--- config.mk ---
export PLATFORM = asap7
export DESIGN_NAME = dds_period_detector
export DESIGN_NICKNAME = d
export VERILOG_FILES = /design/src/rtl/dds_period_detector.sv
export SDC_FILE = /design/constraint.sdc
export NUM_CORES = 1
export LEC_CHECK = 0
export ABC_AREA = 0
export BUFFER_PORTS_ARGS = -buffer_cell BUFx2_ASAP7_75t_R
export CAP_MARGIN = 5
export CORE_MARGIN = 1
export CORE_UTILIZATION = 55
export CORNER = BC
export CTS_CLUSTER_DIAMETER = 20
export CTS_CLUSTER_SIZE = 10
export DETAILED_ROUTE_END_ITERATION = 10
export HOLD_SLACK_MARGIN = 3.0
export PLACE_DENSITY = 0.76
export SLEW_MARGIN = 40
export SYNTH_ARGS = -nofsm -noshare
export SYNTH_HDL_FRONTEND = slang
export SYNTH_SLANG_ARGS = --single-unit
--- constraint.sdc ---
# times in ps, capacitances in fF
create_clock -name clk -period 450 [get_ports clk]
set_input_delay 67.5 -clock clk [delete_from_list [all_inputs] [get_ports clk]]
set_output_delay 67.5 -clock clk [all_outputs]
set_load 5 [all_outputs]
--- src/rtl/dds_period_detector.sv ---
`default_nettype none
// +--------------------------------------------------------------------------+
// | dds_period_detector                                                      |
// | Hysteretic rising-zero-crossing period meter with lock tracking and a    |
// | valid/ready period output. Optional FSK decode: DDS_PERIOD_FSK_EN.       |
// | Revision: 1.0                                                            |
// +--------------------------------------------------------------------------+
module dds_period_detector #(
  parameter int PW     = 12,
  parameter int HYST   = 16,
  parameter int LOCK_N = 4,
  parameter int TOL    = 1
`ifdef DDS_PERIOD_FSK_EN
  ,
  parameter int FSK_THRESH = 200
`endif
) (
  input  logic          clk,
  input  logic          rst,
  input  logic [8:0]    sample_in,
  input  logic          sample_valid,
  output logic [PW-1:0] period_out,
  output logic          period_valid,
  input  logic          period_ready,
  output logic          locked,
  output logic          timeout,
  output logic          overrun
`ifdef DDS_PERIOD_FSK_EN
  ,
  output logic          fsk_bit,
  output logic          fsk_valid
`endif
);

  localparam int MW = $clog2(LOCK_N + 1);

  localparam logic [1:0] c_st_seek     = 2'd0;
  localparam logic [1:0] c_st_arm0     = 2'd1;
  localparam logic [1:0] c_st_wait_neg = 2'd2;
  localparam logic [1:0] c_st_wait_pos = 2'd3;

  localparam logic signed [9:0] c_hyst_pos = 10'(HYST);
  localparam logic signed [9:0] c_hyst_neg = -c_hyst_pos;
  localparam logic [PW-1:0]     c_cnt_max  = '1;
  localparam logic [PW-1:0]     c_cnt_one  = PW'(1);
  localparam logic [PW:0]       c_tol      = (PW+1)'(TOL);
  localparam logic [MW-1:0]     c_lock_n   = MW'(LOCK_N);
  localparam logic [MW-1:0]     c_mcnt_one = MW'(1);

  logic [1:0]    state_q, state_d;
  logic [PW-1:0] cnt_q, cnt_d;
  logic [PW-1:0] prev_q, prev_d;
  logic          have_prev_q, have_prev_d;
  logic [MW-1:0] match_q, match_d;
  logic          locked_q, locked_d;
  logic [PW-1:0] period_out_q;
  logic          period_valid_q;
  logic          timeout_q;
  logic          overrun_q;

  logic signed [9:0] w_smp;
  logic              w_neg;
  logic              w_pos;
  logic              w_cnt_sat;
  logic              w_done;
  logic              w_tmo;
  logic [PW:0]       w_diff;
  logic [PW:0]       w_absdiff;
  logic              w_match;
  logic              w_load;
  logic              w_drop;

  assign w_smp     = $signed({sample_in[8], sample_in});
  assign w_neg     = sample_valid && (w_smp <= c_hyst_neg);
  assign w_pos     = sample_valid && (w_smp >= c_hyst_pos);
  assign w_cnt_sat = (cnt_q == c_cnt_max);

  // State register
  always_ff @(posedge clk) begin
    if (!rst) begin
      state_q <= c_st_seek;
    end else begin
      state_q <= state_d;
    end
  end

  // Next state: a saturated counter wins over arming, a rising crossing wins over saturation
  always_comb begin
    state_d = state_q;
    if (sample_valid) begin
      case (state_q)
        c_st_seek:     if (w_neg) state_d = c_st_arm0;
        c_st_arm0:     if (w_pos) state_d = c_st_wait_neg;
        c_st_wait_neg: begin
          if (w_cnt_sat)  state_d = c_st_seek;
          else if (w_neg) state_d = c_st_wait_pos;
        end
        c_st_wait_pos: begin
          if (w_pos)          state_d = c_st_wait_neg;
          else if (w_cnt_sat) state_d = c_st_seek;
        end
        default:       state_d = c_st_seek;
      endcase
    end
  end

  // FSM outputs: sample counter, period completion and timeout events
  always_comb begin
    cnt_d  = cnt_q;
    w_done = 1'b0;
    w_tmo  = 1'b0;
    if (sample_valid) begin
      case (state_q)
        c_st_arm0: begin
          if (w_pos) cnt_d = c_cnt_one;
        end
        c_st_wait_neg: begin
          if (w_cnt_sat) begin
            w_tmo = 1'b1;
            cnt_d = '0;
          end else begin
            cnt_d = cnt_q + c_cnt_one;
          end
        end
        c_st_wait_pos: begin
          if (w_pos) begin
            w_done = 1'b1;
            cnt_d  = c_cnt_one;
          end else if (w_cnt_sat) begin
            w_tmo = 1'b1;
            cnt_d = '0;
          end else begin
            cnt_d = cnt_q + c_cnt_one;
          end
        end
        default: cnt_d = cnt_q;
      endcase
    end
  end

  assign w_diff    = {1'b0, cnt_q} - {1'b0, prev_q};
  assign w_absdiff = w_diff[PW] ? -w_diff : w_diff;
  assign w_match   = (w_absdiff <= c_tol);

  // Lock tracking sees every completed period, including ones the output drops
  always_comb begin
    prev_d      = prev_q;
    have_prev_d = have_prev_q;
    match_d     = match_q;
    locked_d    = locked_q;
    if (w_tmo) begin
      have_prev_d = 1'b0;
      match_d     = '0;
      locked_d    = 1'b0;
    end else if (w_done) begin
      prev_d      = cnt_q;
      have_prev_d = 1'b1;
      if (have_prev_q) begin
        if (!w_match)                match_d = '0;
        else if (match_q != c_lock_n) match_d = match_q + c_mcnt_one;
      end
      locked_d = (match_d == c_lock_n);
    end
  end

  assign w_load = w_done && (!period_valid_q || period_ready);
  assign w_drop = w_done && period_valid_q && !period_ready;

  always_ff @(posedge clk) begin
    if (!rst) begin
      cnt_q          <= '0;
      prev_q         <= '0;
      have_prev_q    <= 1'b0;
      match_q        <= '0;
      locked_q       <= 1'b0;
      period_out_q   <= '0;
      period_valid_q <= 1'b0;
      timeout_q      <= 1'b0;
      overrun_q      <= 1'b0;
    end else begin
      cnt_q       <= cnt_d;
      prev_q      <= prev_d;
      have_prev_q <= have_prev_d;
      match_q     <= match_d;
      locked_q    <= locked_d;
      timeout_q   <= w_tmo;
      if (w_load) begin
        period_out_q   <= cnt_q;
        period_valid_q <= 1'b1;
      end else if (period_valid_q && period_ready) begin
        period_valid_q <= 1'b0;
      end
      if (w_drop) overrun_q <= 1'b1;
    end
  end

  assign period_out   = period_out_q;
  assign period_valid = period_valid_q;
  assign locked       = locked_q;
  assign timeout      = timeout_q;
  assign overrun      = overrun_q;

`ifdef DDS_PERIOD_FSK_EN
  logic fsk_bit_q;
  logic fsk_valid_q;
  logic w_fsk_short;

  assign w_fsk_short = ({{(32-PW){1'b0}}, cnt_q} < 32'(FSK_THRESH));

  // Decision uses the lock state held before this period updates it
  always_ff @(posedge clk) begin
    if (!rst) begin
      fsk_bit_q   <= 1'b0;
      fsk_valid_q <= 1'b0;
    end else begin
      fsk_valid_q <= w_done && locked_q;
      if (w_done && locked_q) fsk_bit_q <= w_fsk_short;
    end
  end

  assign fsk_bit   = fsk_bit_q;
  assign fsk_valid = fsk_valid_q;
`endif

endmodule
`default_nettype wire

After elaboration in Yosys (flattened, before gate mapping)

Index checks and enable logic that the tools add are counted.

Bits in registers: 46
Bits in latches: 0
RAM bits: 0
Bits in read-only memories: 0
Input port bits: 13
Output and inout bits: 16
Word-level logic and storage cells: 71
Memories kept: 0

Add/sub/neg operators: 4
Multipliers: 0
Div/mod/pow operators: 0
$lt $le $gt $ge: 3
Eq/ne operators: 10
Shifts and indexed selects: 0
Mux-type cells: 26
Bitwise logic cells: 2
Reduce and logical (&&, ||, !) cells: 16

Operators by type and width:

| kind                                                                                 | count |
|---|---|
| 12-bit 2-to-1 mux                                                                    | 3 |
| 12-bit one-hot mux with 3 select lines                                               | 1 |
| 3-bit 2-to-1 mux                                                                     | 5 |
| 13-bit by 1-bit less-or-equal comparator with 1-bit output (second input constant)   | 1 |
| 13-bit 2-to-1 mux                                                                    | 1 |
| 13-bit negation                                                                      | 1 |
| 12-bit by 12-bit subtractor with 13-bit output                                       | 1 |
| 12-bit by 1-bit adder with 12-bit output (second input constant)                     | 1 |
| 12-bit == test (second input constant)                                               | 1 |
| 2-bit 2-to-1 mux                                                                     | 6 |
| 9-bit by 6-bit greater-or-equal comparator with 1-bit output (second input constant) | 1 |
| 9-bit by 5-bit less-or-equal comparator with 1-bit output (second input constant)    | 1 |
| 3-bit != test (second input constant)                                                | 3 |
| 1-bit 2-to-1 mux                                                                     | 8 |
| 2-bit one-hot mux with 4 select lines                                                | 1 |
| 1-bit logical AND                                                                    | 6 |
| 5-bit AND reduction                                                                  | 1 |
| 2-bit == test (second input constant)                                                | 2 |
| 2-bit != test (second input constant)                                                | 2 |
| 3-bit by 1-bit adder with 3-bit output (second input constant)                       | 1 |
| 3-bit == test (second input constant)                                                | 1 |
| 3-bit AND reduction                                                                  | 1 |
| 3-bit nonzero test                                                                   | 1 |
| 2-bit by 1-bit == test with 1-bit output (second input constant)                     | 1 |
| 8 further kinds                                                                      | 10 |

Logic depth before layout (Yosys ltp)

Gate-level depths: netlist (run 1).

Depth in word-level cells: 9
Depth in mapped cells: 14
Mapped depth without buffers: 14

Worst setup path after synthesis (run 1)

Ideal clock, no wire load.

Path kind: flip-flop to flip-flop
Start point: reg cnt_q[1]
End point: reg match_q[0]
Arrival time: 325.8 ps
Required time: 434.8 ps
Setup slack: 109.0 ps
Cell stages (with the launch flop): 15
Clock period less this slack: 341.0 ps
Path through: DFFHQNx1 -> BUFx6f -> INVx2 -> FAx1 -> INVx1 -> OA211x2 -> OR3x1 -> AO32x1 -> XOR2x2 -> OR5x1 -> AND5x1 -> AO22x2 -> AND4x2 -> AO221x1 -> OA211x2

Word-level cells in the longest chain between the ends: 8

Ends and longest elaborated chain:

| what                                                       | line | text |
|---|---|---|
| start: declaration                                         | 51   | `logic [PW-1:0] cnt_q, cnt_d;` |
| start signal: assignment                                   | 181  | `cnt_q <= cnt_d;` |
| 12-bit by 12-bit subtractor with 13-bit output             | 141  | `assign w_diff = {1'b0, cnt_q} - {1'b0, prev_q};` |
| 13-bit negation                                            | 142  | `assign w_absdiff = w_diff[PW] ? -w_diff : w_diff;` |
| 13-bit 2-to-1 mux                                          | 142  |  |
| 13-bit by 1-bit less-or-equal comparator with 1-bit output | 143  | `assign w_match = (w_absdiff <= c_tol);` |
| 3-bit 2-to-1 mux                                           | 159  | `if (!w_match) match_d = '0;` |
| 3-bit 2-to-1 mux                                           | 158  | `if (have_prev_q) begin` |
| 3-bit 2-to-1 mux                                           | 155  | `end else if (w_done) begin` |
| 3-bit 2-to-1 mux                                           | 151  | `if (w_tmo) begin` |
| end signal: assignment                                     | 184  | `match_q <= match_d;` |
| end: declaration                                           | 54   | `logic [MW-1:0] match_q, match_d;` |

Parallel ways exist; a longest one is shown, timed or not. The select of a mux whose other input is x is not followed.
A chain may end at the register's enable or synchronous reset.

Final worst setup path (run 1)

Ends and elaborated chain as after synthesis.

==> impl_summary.log, run 1 <==
[metrics] commonest register cell after synthesis: DFFHQNx1
[metrics] startpoint types: flop
[metrics] Die Area: around 120 sq um
[metrics] most prevalent standard cell on the critical path: OA211x2
[metrics] number of pins exceeding their max-slew limit in the final report: 0
[metrics] maximum clock insertion buffer count: 2
[metrics] port bufs: 28
[metrics] via count of the first global-routing pass: 2866
[metrics] worst setup path class: reg2reg
[metrics] GRT Resource Usage Total: 0.0805
[metrics] wirelength, routed: between 700 and 800 um
[metrics] crit path max fanout: 7
[metrics] Switching Share: 0.267
[metrics] sw power: approximately 73 uW
[metrics] routability-driven placement congestion ratio: about 0.57
[metrics] clock latency on the worst-skew pair: roughly 44 ps
[metrics] clock buffers created by TritonCTS: 5
[metrics] Arr. time, crit path: between 300 and 400 ps
[metrics] floorplan die height: around 11 um
[metrics] DR pass1 iterations: 4
[metrics] post-DR vias/cell: 7.13
[metrics] DRC marker count from the first detailed-route iteration: between 60 and 70
[metrics] fraction of final layout cells with drive strength greater than 1: 0.419
[metrics] post-CTS resize count: 0
[metrics] Setup Total Neg Slack: 0 ps
[metrics] chain of cells forming the critical path: INVx2 > FAx1 > INVx1 > OA211x2 > OR3x1 > AO32x1 > XOR2x2 > OR5x1 > AND5x1 > AO22x2 > AND4x2 > AO221x1 > OA211x2
[metrics] total setup violations reported at the end of the flow: 0
[metrics] number of placed I/O pins: 29
[metrics] filler cell count: between 400 and 500
[metrics] sequential cell area: 13.4 sq um
[metrics] cell type of the slowest stage on the worst timing path: DFFHQNx1
[metrics] Fin. Hold Viols: 0
[metrics] post-synthesis instance area: roughly 44 sq um
[metrics] type of the worst min-delay path: in2reg
[metrics] net count of the mapped netlist: 375
[metrics] max incr delay on CP: about 60 ps
[metrics] clock tree from TritonCTS: done
[metrics] Util after Layout: 0.623
[metrics] number of sinks handled by clock tree synthesis: 46
[metrics] clk root buf: BUFx2
[metrics] fraction of registers with async set/reset: 0
[metrics] Worst setup EP type: flop
[metrics] relative contribution of the clock network to total power: 0.340
[metrics] number of synthesized register bits: 46
[metrics] count of mapped cells out of synthesis: between 300 and 400
[metrics] H-tree lvl count: 2
[metrics] total congestion overflow after global routing: 0
[metrics] unrepaired setup endpoints after global routing: false
[metrics] Max Cap Violations: 0
[metrics] Avg Inst Size Synth: about 0.12 sq um
[metrics] via count: 3180
[metrics] diodes inserted: 0
[metrics] Layout Skew: ~6.2 ps
[metrics] measured slew at the worst slew-check pin: about 83 ps
[metrics] initial core utilization: 0.575
[metrics] proportion of synthesized chip area in sequential cells: 0.303
[metrics] wire length of the first global-routing pass: ~1.3 mm
[metrics] warning count from the yosys run: 1
[metrics] portion of total power attributed to sequential cells: 0.569
[metrics] number of setup buffers added after CTS: 0
[metrics] maximum resistive drop on vdd: roughly 2.2 mV
[metrics] HPWL after DPL: roughly 600 um
[metrics] total area of multi-input combinational cells: ~27 sq um
[metrics] run status: completed
[metrics] antenna viol nets, final: 0
[metrics] maximum number of pins on one net before global-route repair: 37
[metrics] required time reported for the critical path endpoint: 484 ps
[metrics] core region area: just under 80 sq um
[metrics] post-synthesis to final-layout area growth: 8.20%
[metrics] final layout net count: roughly 400
[metrics] Die Span X: 11.0 um
[metrics] total number of placement rows: 32
[metrics] clock-pin slew on the worst setup and hold paths: approximately 35 ps
[metrics] Post-route DRC: 0
[metrics] P_leak: about 34 nW
[metrics] power share of the combinational group: 0.091
[metrics] Pwr Density: around 5800 nW/um^2
[metrics] worst reg2reg setup slack: between 80 and 90 ps
[metrics] Avg WL per Cell: around 1.8 um
[metrics] number of hold-repair buffers added at the cts stage: 0
[metrics] Yosys cell types: 39
[metrics] Int Pwr: between 200 and 250 uW
[metrics] final cycle utilization of the critical path: 0.811
[metrics] final critical path time including I/O delays and setup: 365 ps
[metrics] remaining max-slew budget at the tightest pin: 0.739
[metrics] maximum achievable frequency: roughly 2700 MHz
[synthesized netlist by cell type (3+ instances only)]
cell,number,area [sq um]
AND2x2,22,1.92
AND3x1,13,1.14
AND4x1,4,0.408
AO21x1,16,1.40
AO22x1,3,0.394
AO32x1,3,0.350
AOI211x1,4,0.700
BUFx2,12,0.875
BUFx6f,3,0.437
DFFHQNx1,46,13.4
INVx1,47,2.06
MAJx2,5,0.656
NAND2x1,35,3.06
NOR2x1,12,1.05
NOR3x1,3,0.481
OA211x2,37,4.32
OA21x2,19,1.94
OAI21x1,3,0.350
OR2x2,14,1.22
OR3x1,9,0.787
OR4x1,10,1.02
XNOR2x1,3,0.525
XNOR2x2,13,2.08
XOR2x2,5,0.802
[metal layers]
layer,wire length (um),GRT usage
M4,54,0.0211
M2,321,0.187
M3,392,0.161
M6,0,0
M7,0,0
M5,17,0.0209
[registers in the layout (all words and copies together) (netlist names)]
signal        flops
have_prev_q       1
match_q           3
cnt_q            12
overrun           1
timeout           1
locked            1
period_valid      1
period_out       12
state_q           2
prev_q           12
[stage by stage]
step	power (mW)	hold slack (ps)	cells	worst slack, ps	cell area [sq um]
2_1_floorplan	0.185	49.4	361	109	44.3
3_3_place_gp	0.188	52.7	438	93.9	46.9
3_5_place_dp	0.188	53.4	438	90.5	46.9
4_1_cts	0.276	44.2	446	87.5	47.9
5_1_grt	0.282	44.3	446	75.8	47.9
6_report	0.276	44.9	446	85.2	47.9
[cell families (layout without fill, tap and decap cells)]
kind of cell | count (synthesis) | after routing | synth area share
adders and majority gates | 6 | 6 | 0.0194
xor gates and xnor gates | 21 | 21 | 0.0770
buffers and inverters | 65 | 86 | 0.0806
and+or+nand+nor | 127 | 127 | 0.265
AOI/OAI and AO/OA | 96 | 96 | 0.255
DFF | 46 | 46 | 0.303
[cells in the final DEF, fill, tap and decap left out, types with 2 or more instances in the layout]
master / instances
INVx1: 47
DFFHQNx1: 46
OA211x2: 37
NAND2x1: 35
BUFx2: 33
AND2x2: 22
OA21x2: 19
AO21x1: 16
OR2x2: 14
XNOR2x2: 13
AND3x1: 13
NOR2x1: 12
OR4x1: 10
OR3x1: 9
MAJx2: 5
XOR2x2: 5
AND4x1: 4
AOI211x1: 4
XNOR2x1: 3
AO22x1: 3
AO32x1: 3
OAI21x1: 3
NOR3x1: 3
INVx2: 2
AOI221x1: 2
AOI21x1: 2
AND5x1: 2
AO221x1: 2
[worst paths after layout]
kind / startpoint / to / cells after the start
setup / recovery: cnt_q[1] / match_q[0] / 13
setup reg to reg: cnt_q[1] / match_q[0] / 13
hold reg to reg: locked / locked / 3
hold / removal: period_ready / period_valid / 3
[layout make-up]
class / instances / share of cell area
inverter: 49 / 0.0453
clock inverter: 2 / 0.00913
multi-input combinational: 250 / 0.570
clock buffer: 6 / 0.0125
tap: 64 / 0.0389
timing repair buffer: 29 / 0.0444
sequential: 46 / 0.280
[worst max-delay path, delay by kind of cell (launching register included)]
kind | cells | cell delay, ps
flip-flops | 1 | 60
adder cells (fa/ha/maj) | 1 | 26
AO/OA/AOI/OAI | 5 | 111
AND/OR/NAND/NOR | 4 | 96
buffers and inverters | 2 | 33
XOR/XNOR | 1 | 28
[power by group through the flow]
stage	logic [mW]	clock network (mW)	registers (mW)
after global routing	0.0262	0.0982	0.157
after floorplan	0.0235	0	0.161
after detailed placement	0.0250	0	0.163
after CTS	0.0250	0.0944	0.157
final	0.0251	0.0937	0.157
after global placement	0.0248	0	0.163
Note: power is estimated with default switching activity, not from simulation.
==> inputs of run 2 (changes only) <==
--- a/config.mk
+++ b/config.mk
@@ -5,7 +5,7 @@
 export SDC_FILE = /design/constraint.sdc
 export NUM_CORES = 1
 export LEC_CHECK = 0
-export ABC_AREA = 0
+export ABC_AREA = 1
 export BUFFER_PORTS_ARGS = -buffer_cell BUFx2_ASAP7_75t_R
 export CAP_MARGIN = 5
 export CORE_MARGIN = 1
==> constraint.sdc (replaced) <==
# times in ps, capacitances in fF
create_clock -name clk -period 345 [get_ports clk]
set_input_delay 51.75 -clock clk [delete_from_list [all_inputs] [get_ports clk]]
set_output_delay 51.75 -clock clk [all_outputs]
set_load 5 [all_outputs]
==> run 2 against run 1 <==
Net effect:
- sequential cell count unchanged
- core utilization decreased by 1.1 points
- critical path depth increased by 3
- final area increased by 11%
- register-to-register slack got worse by 50 ps
- final cell count increased by 16%
- die area increased by 10%
- clock power increased by 0.9%
- non-clock buffer count increased by 2
- largest cell class unchanged
- largest power group unchanged
==> impl_summary.log, run 2 <==
[metrics] run status: completed
[metrics] P_leak: between 30 and 40 nW
[metrics] Yosys cell types: 37
[metrics] ranking of synthesized cells by area: DFFHQNx1 (27%), NOR2x1 (9.1%), OA21x2 (9.0%)
[metrics] Avg Inst Size Synth: around 0.12 sq um
[metrics] count of cell instances traversed by the critical path: 16
[metrics] Avg WL per Cell: about 1.7 um
[metrics] final cycle utilization of the critical path: 0.897
[metrics] library cell occupying the most area in the post-synthesis netlist: DFFHQNx1
[metrics] total congestion overflow after global routing: 0
[metrics] number of setup buffers added after CTS: 0
[metrics] worst r2r src: cnt_q[0]
[metrics] post-route M2 wirelength: 355 um
[metrics] antenna viol nets, final: 0
[metrics] warning count from the yosys run: 1
[metrics] GRT Resource Usage Total: 0.0836
[metrics] proportion of synthesized chip area in sequential cells: 0.269
[metrics] Critical path origin: cnt_q[0]
[metrics] clock buffers created by TritonCTS: 5
[metrics] Pwr Density: ~7400 nW/um^2
[metrics] number of hold-repair buffers added at the cts stage: 0
[metrics] fraction of registers with async set/reset: 0
[metrics] HPWL after DPL: 724 um
[metrics] crit path max fanout: 5
[metrics] DRC marker count from the first detailed-route iteration: 53
[metrics] fraction of post-synthesis cell area in the top cell type by area: 0.269
[metrics] type of the worst min-delay path: in2reg
[metrics] total number of placement rows: 34
[metrics] power consumption: 391 uW
[metrics] post-DR vias/cell: about 6.5
[metrics] max incr delay on CP: approximately 56 ps
[metrics] clock-pin slew on the worst setup and hold paths: ~32 ps
[metrics] Arr. time, crit path: roughly 340 ps
[metrics] M3 WL post-DR: 449 um
[metrics] cell type of the slowest stage on the worst timing path: DFFHQNx1
[metrics] post-synthesis instance area: roughly 50 sq um
[metrics] Max Cap Violations: 0
[metrics] Setup Total Neg Slack: 0 ps
[metrics] worst setup path class: reg2reg
[metrics] endpoint of the most critical setup path: match_q[2]
[metrics] setup slack at placement: 36.1 ps
[metrics] routability-driven placement congestion ratio: between 0.5 and 0.6
[metrics] diodes inserted: 0
[metrics] number of pins exceeding their max-slew limit in the final report: 0
[metrics] commonest register cell after synthesis: DFFHQNx1
[metrics] Fin. Hold Viols: 0
[metrics] measured slew at the worst slew-check pin: just under 90 ps
[metrics] floorplan die height: 11.5 um
[metrics] post-CTS resize count: 0
[metrics] H-tree lvl count: 2
[metrics] clock latency on the worst-skew pair: roughly 41 ps
[metrics] number of cell instances on the worst register-to-register path: 16
[metrics] Die Span X: 11.5 um
[metrics] worst reg2reg setup slack: 36 ps
[metrics] most frequent standard cell in the layout excluding fill and tap cells: INVx1
[metrics] ranking of synthesized cells by instance count: INVx1 (62), NOR2x1 (52), DFFHQNx1 (46)
[metrics] Layout Skew: between 4 and 5 ps
[metrics] leading cell types in the layout, fill and taps excluded: INVx1 (62), NOR2x1 (52), DFFHQNx1 (46)
[metrics] post-synthesis to final-layout area growth: 6.37%
[metrics] chain of cells forming the critical path: NAND2x1 > FAx1 > INVx1 > OAI21x1 > AOI21x1 > XOR2x2 > NOR2x1 > NAND2x1 > NOR2x1 > AOI21x1 > NAND2x1 > OAI21x1 > AOI21x1 > INVx2 > AO21x1 > AND2x4
[metrics] startpoint types: flop
[metrics] dominant cell by count in the synthesized netlist: INVx1
[metrics] count of mapped cells out of synthesis: between 400 and 500
[metrics] Worst setup EP type: flop
[metrics] number of sinks handled by clock tree synthesis: between 40 and 50
[metrics] total setup violations reported at the end of the flow: 0
[metrics] clk root buf: BUFx2
[metrics] net count of the mapped netlist: 442
[metrics] number of synthesized register bits: 46
[metrics] maximum clock insertion buffer count: 2
[metrics] Die Area: about 130 sq um
[metrics] worst flop-to-flop path endpoint: match_q[2]
[metrics] worst slack on hold paths: between 30 and 40 ps
[metrics] port bufs: 28
[metrics] clock tree from TritonCTS: done
[metrics] Top Family by Delay on Critical Path: simple AND/OR/NAND/NOR gates
[metrics] Util after Layout: 0.612
[metrics] DR pass1 iterations: 4
[metrics] remaining max-slew budget at the tightest pin: 0.720
[metrics] uppermost routed layer: M5
[metrics] unrepaired setup endpoints after global routing: false
[metrics] Post-route DRC: 0
[metrics] via count of the first global-routing pass: 3318
[metrics] final critical path time including I/O delays and setup: roughly 310 ps
[metrics] number of placed I/O pins: 29
[metrics] wire length of the first global-routing pass: 1.50 mm
[metrics] required time reported for the critical path endpoint: approximately 380 ps
[metrics] initial core utilization: 0.575
[metrics] worst setup slack after layout: 35.7 ps
[metrics] core region area: 86.8 sq um
[metrics] worst path buffer plus inverter count: 2
[metrics] maximum resistive drop on vdd: approximately 2.7 mV
[metrics] wirelength, routed: approximately 880 um
[metrics] final layout net count: ~460
[metrics] maximum number of pins on one net before global-route repair: 27
[metrics] maximum achievable frequency: ~3200 MHz
[metrics] fraction of final layout cells with drive strength greater than 1: 0.330
[metrics] via count: 3378
[metrics] amount of wire on M4 after detailed routing: between 50 and 60 um
==> run 2: cell types whose count changed in the layout (fill, tap and decap cells not counted), moves of 13 or more <==
cell / change
NOR2x1: +40
OA211x2: -34
OAI21x1: +14
INVx1: +15
OA21x2: +25
XOR2x2: +15
AOI21x1: +27
OR2x2: -13
==> run 2: stage by stage <==
stage / cell area (sq um) / std cells
6_report: 53.1 / 517
5_1_grt: 53.1 / 517
4_1_cts: 53.1 / 517
3_5_place_dp: 52.5 / 510
3_3_place_gp: 52.5 / 510
2_1_floorplan: 49.9 / 428
==> run 2: kinds of logic after synthesis <==
logic type                 count (synthesis)  synth area share
buffers and inverters                     89             0.101
xor gates and xnor gates                  31             0.101
AOI/OAI and AO/OA                        121             0.254
adders and majority gates                  3           0.00935
and+or+nand+nor                          138             0.267
DFF                                       46             0.269
==> run 2: power by group <==
part / switching, mW / internal, mW
Sequential: 0.00523 / 0.205
Combinational: 0.0522 / 0.0342
Clock: 0.0660 / 0.0285
Total: 0.123 / 0.268
==> run 2: worst min-delay path by stage <==
| stage | start | endpoint | slack, ps | depth (start not counted) |
|---|---|---|---|---|
| detailed placement | prev_q[11] | prev_q[11] | 43 | 1 |
| CTS | period_ready | period_valid | 33 | 3 |
| floorplan | prev_q[11] | prev_q[11] | 40 | 1 |
| global route | period_ready | period_valid | 33 | 3 |
| global placement | prev_q[11] | prev_q[11] | 41 | 1 |
| finish | period_ready | period_valid | 33 | 3 |
==> run 2: layout make-up <==
cell class                      instances  area [sq um]
Timing Repair Buffer                   31          2.30
Inverter                               72          3.35
Clock buffer                            6         0.481
Multi-Input combinational cell        293          31.5
Sequential cell                        46          13.4
Fill cell                             511          33.7
Tap cell                               68          1.98
Clock inverter                          1        0.0729
==> run 2: layer usage <==
metal  global-route usage  up-vias
M2                  0.193     1845
M5                 0.0164        0
M4                 0.0161       20
M7                      0        -
M3                  0.178      122
M1                      -     1391
M6                      0        0
==> run 2: worst register-to-register path: cells and delay by family, from the launching register on <==
family | cells | stage delay, ps
and+or+nand+nor | 6 | 82
AOI/OAI and AO/OA | 6 | 78
DFF | 1 | 56
xor gates and xnor gates | 1 | 32
adders and majority gates | 1 | 29
buffers and inverters | 2 | 25
==> inputs of run 3 (changes only) <==
--- a/config.mk
+++ b/config.mk
@@ -15,6 +15,7 @@
 export CTS_CLUSTER_SIZE = 10
 export DETAILED_ROUTE_END_ITERATION = 10
 export HOLD_SLACK_MARGIN = 3.0
+export MAX_ROUTING_LAYER = M5
 export PLACE_DENSITY = 0.76
 export SLEW_MARGIN = 40
 export SYNTH_ARGS = -nofsm -noshare
==> run 3 against run 2 <==
Net effect:
- clock skew grew 1.1 ps
- critical path depth is the same
- die area is the same
- setup slack gained 1.3 ps
- via count grew 0.18%
- first-iteration DRC count shrank 60%
- combinational power shrank 0.5%
- sequential power is essentially flat
- global-route usage grew 2.3 points
- sequential share of layout area shrank 0.22 points
- final cell count grew 0.19%
- hold slack lost 2.7 ps
- critical path type unchanged
==> impl_summary.log, run 3 (synthesis gave the netlist of run 2 again) <==
[metrics] run status: completed
[metrics] antenna viol nets, final: 0
[metrics] unrepaired setup endpoints after global routing: false
[metrics] clock latency on the worst-skew pair: about 44 ps
[metrics] post-DR vias/cell: roughly 6.5
[metrics] wire length of the first global-routing pass: about 1.5 mm
[metrics] clock-pin slew on the worst setup and hold paths: approximately 37 ps
[metrics] maximum number of pins on one net before global-route repair: 27
[metrics] Setup Total Neg Slack: 0 ps
[metrics] leading cell types in the layout, fill and taps excluded: INVx1 (62), NOR2x1 (52), DFFHQNx1 (46)
[metrics] max incr delay on CP: between 50 and 60 ps
[metrics] crit path max fanout: 5
[metrics] worst setup path class: reg2reg
[metrics] non-filler cells, final: roughly 520
[metrics] sw power: 135 uW
[metrics] total setup violations reported at the end of the flow: 0
[metrics] most frequent standard cell in the layout excluding fill and tap cells: INVx1
[metrics] Die Span X: about 12 um
[metrics] core region area: about 87 sq um
[metrics] floorplan die height: around 12 um
[metrics] power share of the combinational group: 0.196
[metrics] Arr. time, crit path: about 340 ps
[metrics] startpoint types: flop
[metrics] Post-route DRC: 0
[metrics] post-synthesis to final-layout area growth: 7.31%
[metrics] Layout Skew: 5.19 ps
[metrics] total congestion overflow after global routing: 0
[metrics] number of pins exceeding their max-slew limit in the final report: 0
[metrics] final cycle utilization of the critical path: 0.893
[metrics] number of hold-repair buffers added at the cts stage: 0
[metrics] initial core utilization: 0.575
[metrics] clock tree from TritonCTS: done
[metrics] clk root buf: BUFx2
[metrics] wirelength, routed: ~870 um
[metrics] remaining max-slew budget at the tightest pin: 0.725
[metrics] post-CTS resize count: 0
[metrics] P_leak: ~38 nW
[metrics] Max Cap Violations: 0
[metrics] cell count after placement: 510
[metrics] diodes inserted: 0
[metrics] worst path buffer plus inverter count: 2
[metrics] HPWL after DPL: just over 700 um
[metrics] maximum achievable frequency: roughly 3200 MHz
[metrics] routability-driven placement congestion ratio: approximately 0.65
[metrics] DR pass1 iterations: 2
[metrics] measured slew at the worst slew-check pin: about 90 ps
[metrics] required time reported for the critical path endpoint: 380 ps
[metrics] number of setup buffers added after CTS: 0
[metrics] cell type of the slowest stage on the worst timing path: DFFHQNx1
[metrics] Switching Share: 0.307
[metrics] portion of total power attributed to sequential cells: 0.479
[metrics] type of the worst min-delay path: in2reg
[metrics] Die Area: 133 sq um
[metrics] maximum clock insertion buffer count: 2
[metrics] number of placed I/O pins: 29
[metrics] final layout net count: around 460
[metrics] H-tree lvl count: 2
[metrics] chain of cells forming the critical path: NAND2x1 > FAx1 > INVx1 > OAI21x1 > AOI21x1 > XOR2x2 > NOR2x1 > NAND2x1 > NOR2x1 > AOI21x1 > NAND2x1 > OAI21x1 > AOI21x1 > INVx2 > AO21x1 > AND2x4
[metrics] port bufs: 28
[metrics] Pwr Density: 8200 nW/um^2
[metrics] via count: around 3400
[metrics] filler cell count: around 500
[metrics] Fin. Hold Viols: 0
[metrics] relative contribution of the clock network to total power: 0.325
[metrics] number of sinks handled by clock tree synthesis: 46
[metrics] Avg WL per Cell: 1.68 um
[metrics] Worst setup EP type: flop
[metrics] DRC marker count from the first detailed-route iteration: 21
[metrics] maximum resistive drop on vdd: ~3.4 mV
[metrics] via count of the first global-routing pass: about 3300
[metrics] total number of placement rows: 34
[metrics] clock buffers created by TritonCTS: 5
[metrics] GRT Resource Usage Total: 0.107
[metrics] Int Pwr: 304 uW
[metrics] final critical path time including I/O delays and setup: roughly 300 ps
[metrics] Top Family by Delay on Critical Path: simple AND/OR/NAND/NOR gates
[metrics] fraction of final layout cells with drive strength greater than 1: 0.331
run 3: cell count changes in the layout (fill, tap and decap cells not counted), sizes merged:
| cell | change |
|---|---|
| INV | +1 |
run 3: routing by layer:
layer,track usage,routed length [um],up-vias
M1,-,-,1392
M2,0.184,349,1830
M3,0.177,444,140
M4,0.0158,58,22
M5,0.0179,17,0
M6,-,0,0
M7,-,0,-
run 3: area by class of cell:
| cell class | instances | area [sq um] | share of cell area |
|---|---|---|---|
| multi-input cells | 293 | 31.5 | 0.588 |
| well taps | 68 | 1.98 | 0.0370 |
| clock inverters | 2 | 0.219 | 0.00408 |
| inverters | 72 | 3.35 | 0.0626 |
| repair buffers | 31 | 2.30 | 0.0430 |
| clock buffers | 6 | 0.802 | 0.0150 |
| flip-flops and latches | 46 | 13.4 | 0.251 |
run 3: worst paths after layout:
kind,end,slack [ps],depth (start not counted),startpoint
max,match_q[2],37,16,cnt_q[0]
min,period_valid,30,3,period_ready
max reg2reg,match_q[2],37,16,cnt_q[0]
min reg2reg,prev_q[11],43,1,prev_q[11]
run 3: power by group through the flow:
| stage | logic [mW] | registers [mW] | clock network (mW) |
|---|---|---|---|
| 6_report | 0.0861 | 0.210 | 0.143 |
| 5_1_grt | 0.0904 | 0.211 | 0.149 |
| 4_1_cts | 0.0864 | 0.210 | 0.144 |
| 3_5_place_dp | 0.0859 | 0.218 | 0 |
| 3_3_place_gp | 0.0852 | 0.218 | 0 |
| 2_1_floorplan | 0.0780 | 0.216 | 0 |
run 3: worst reg2reg max path, delay by kind of cell, from the launching register on:
kind / cells / stage delay (ps)
AOI/OAI and AO/OA: 6 / 77
xor gates and xnor gates: 1 / 32
adders and majority gates: 1 / 29
buffers and inverters: 2 / 26
DFF: 1 / 57
and+or+nand+nor: 6 / 81
run 3: per-stage QoR:
step | worst slack, ps | hold WS, ps | util | cell area, sq um | total power, mW
2_1_floorplan | 52.4 | 40.4 | - | 49.9 | 0.294
3_3_place_gp | 42.6 | 41.2 | 0.605 | 52.5 | 0.303
3_5_place_dp | 37.6 | 42.2 | 0.605 | 52.5 | 0.304
4_1_cts | 36.2 | 30.2 | 0.617 | 53.5 | 0.441
5_1_grt | 24.3 | 29.7 | 0.617 | 53.5 | 0.450
6_report | 36.9 | 30.0 | 0.617 | 53.5 | 0.439
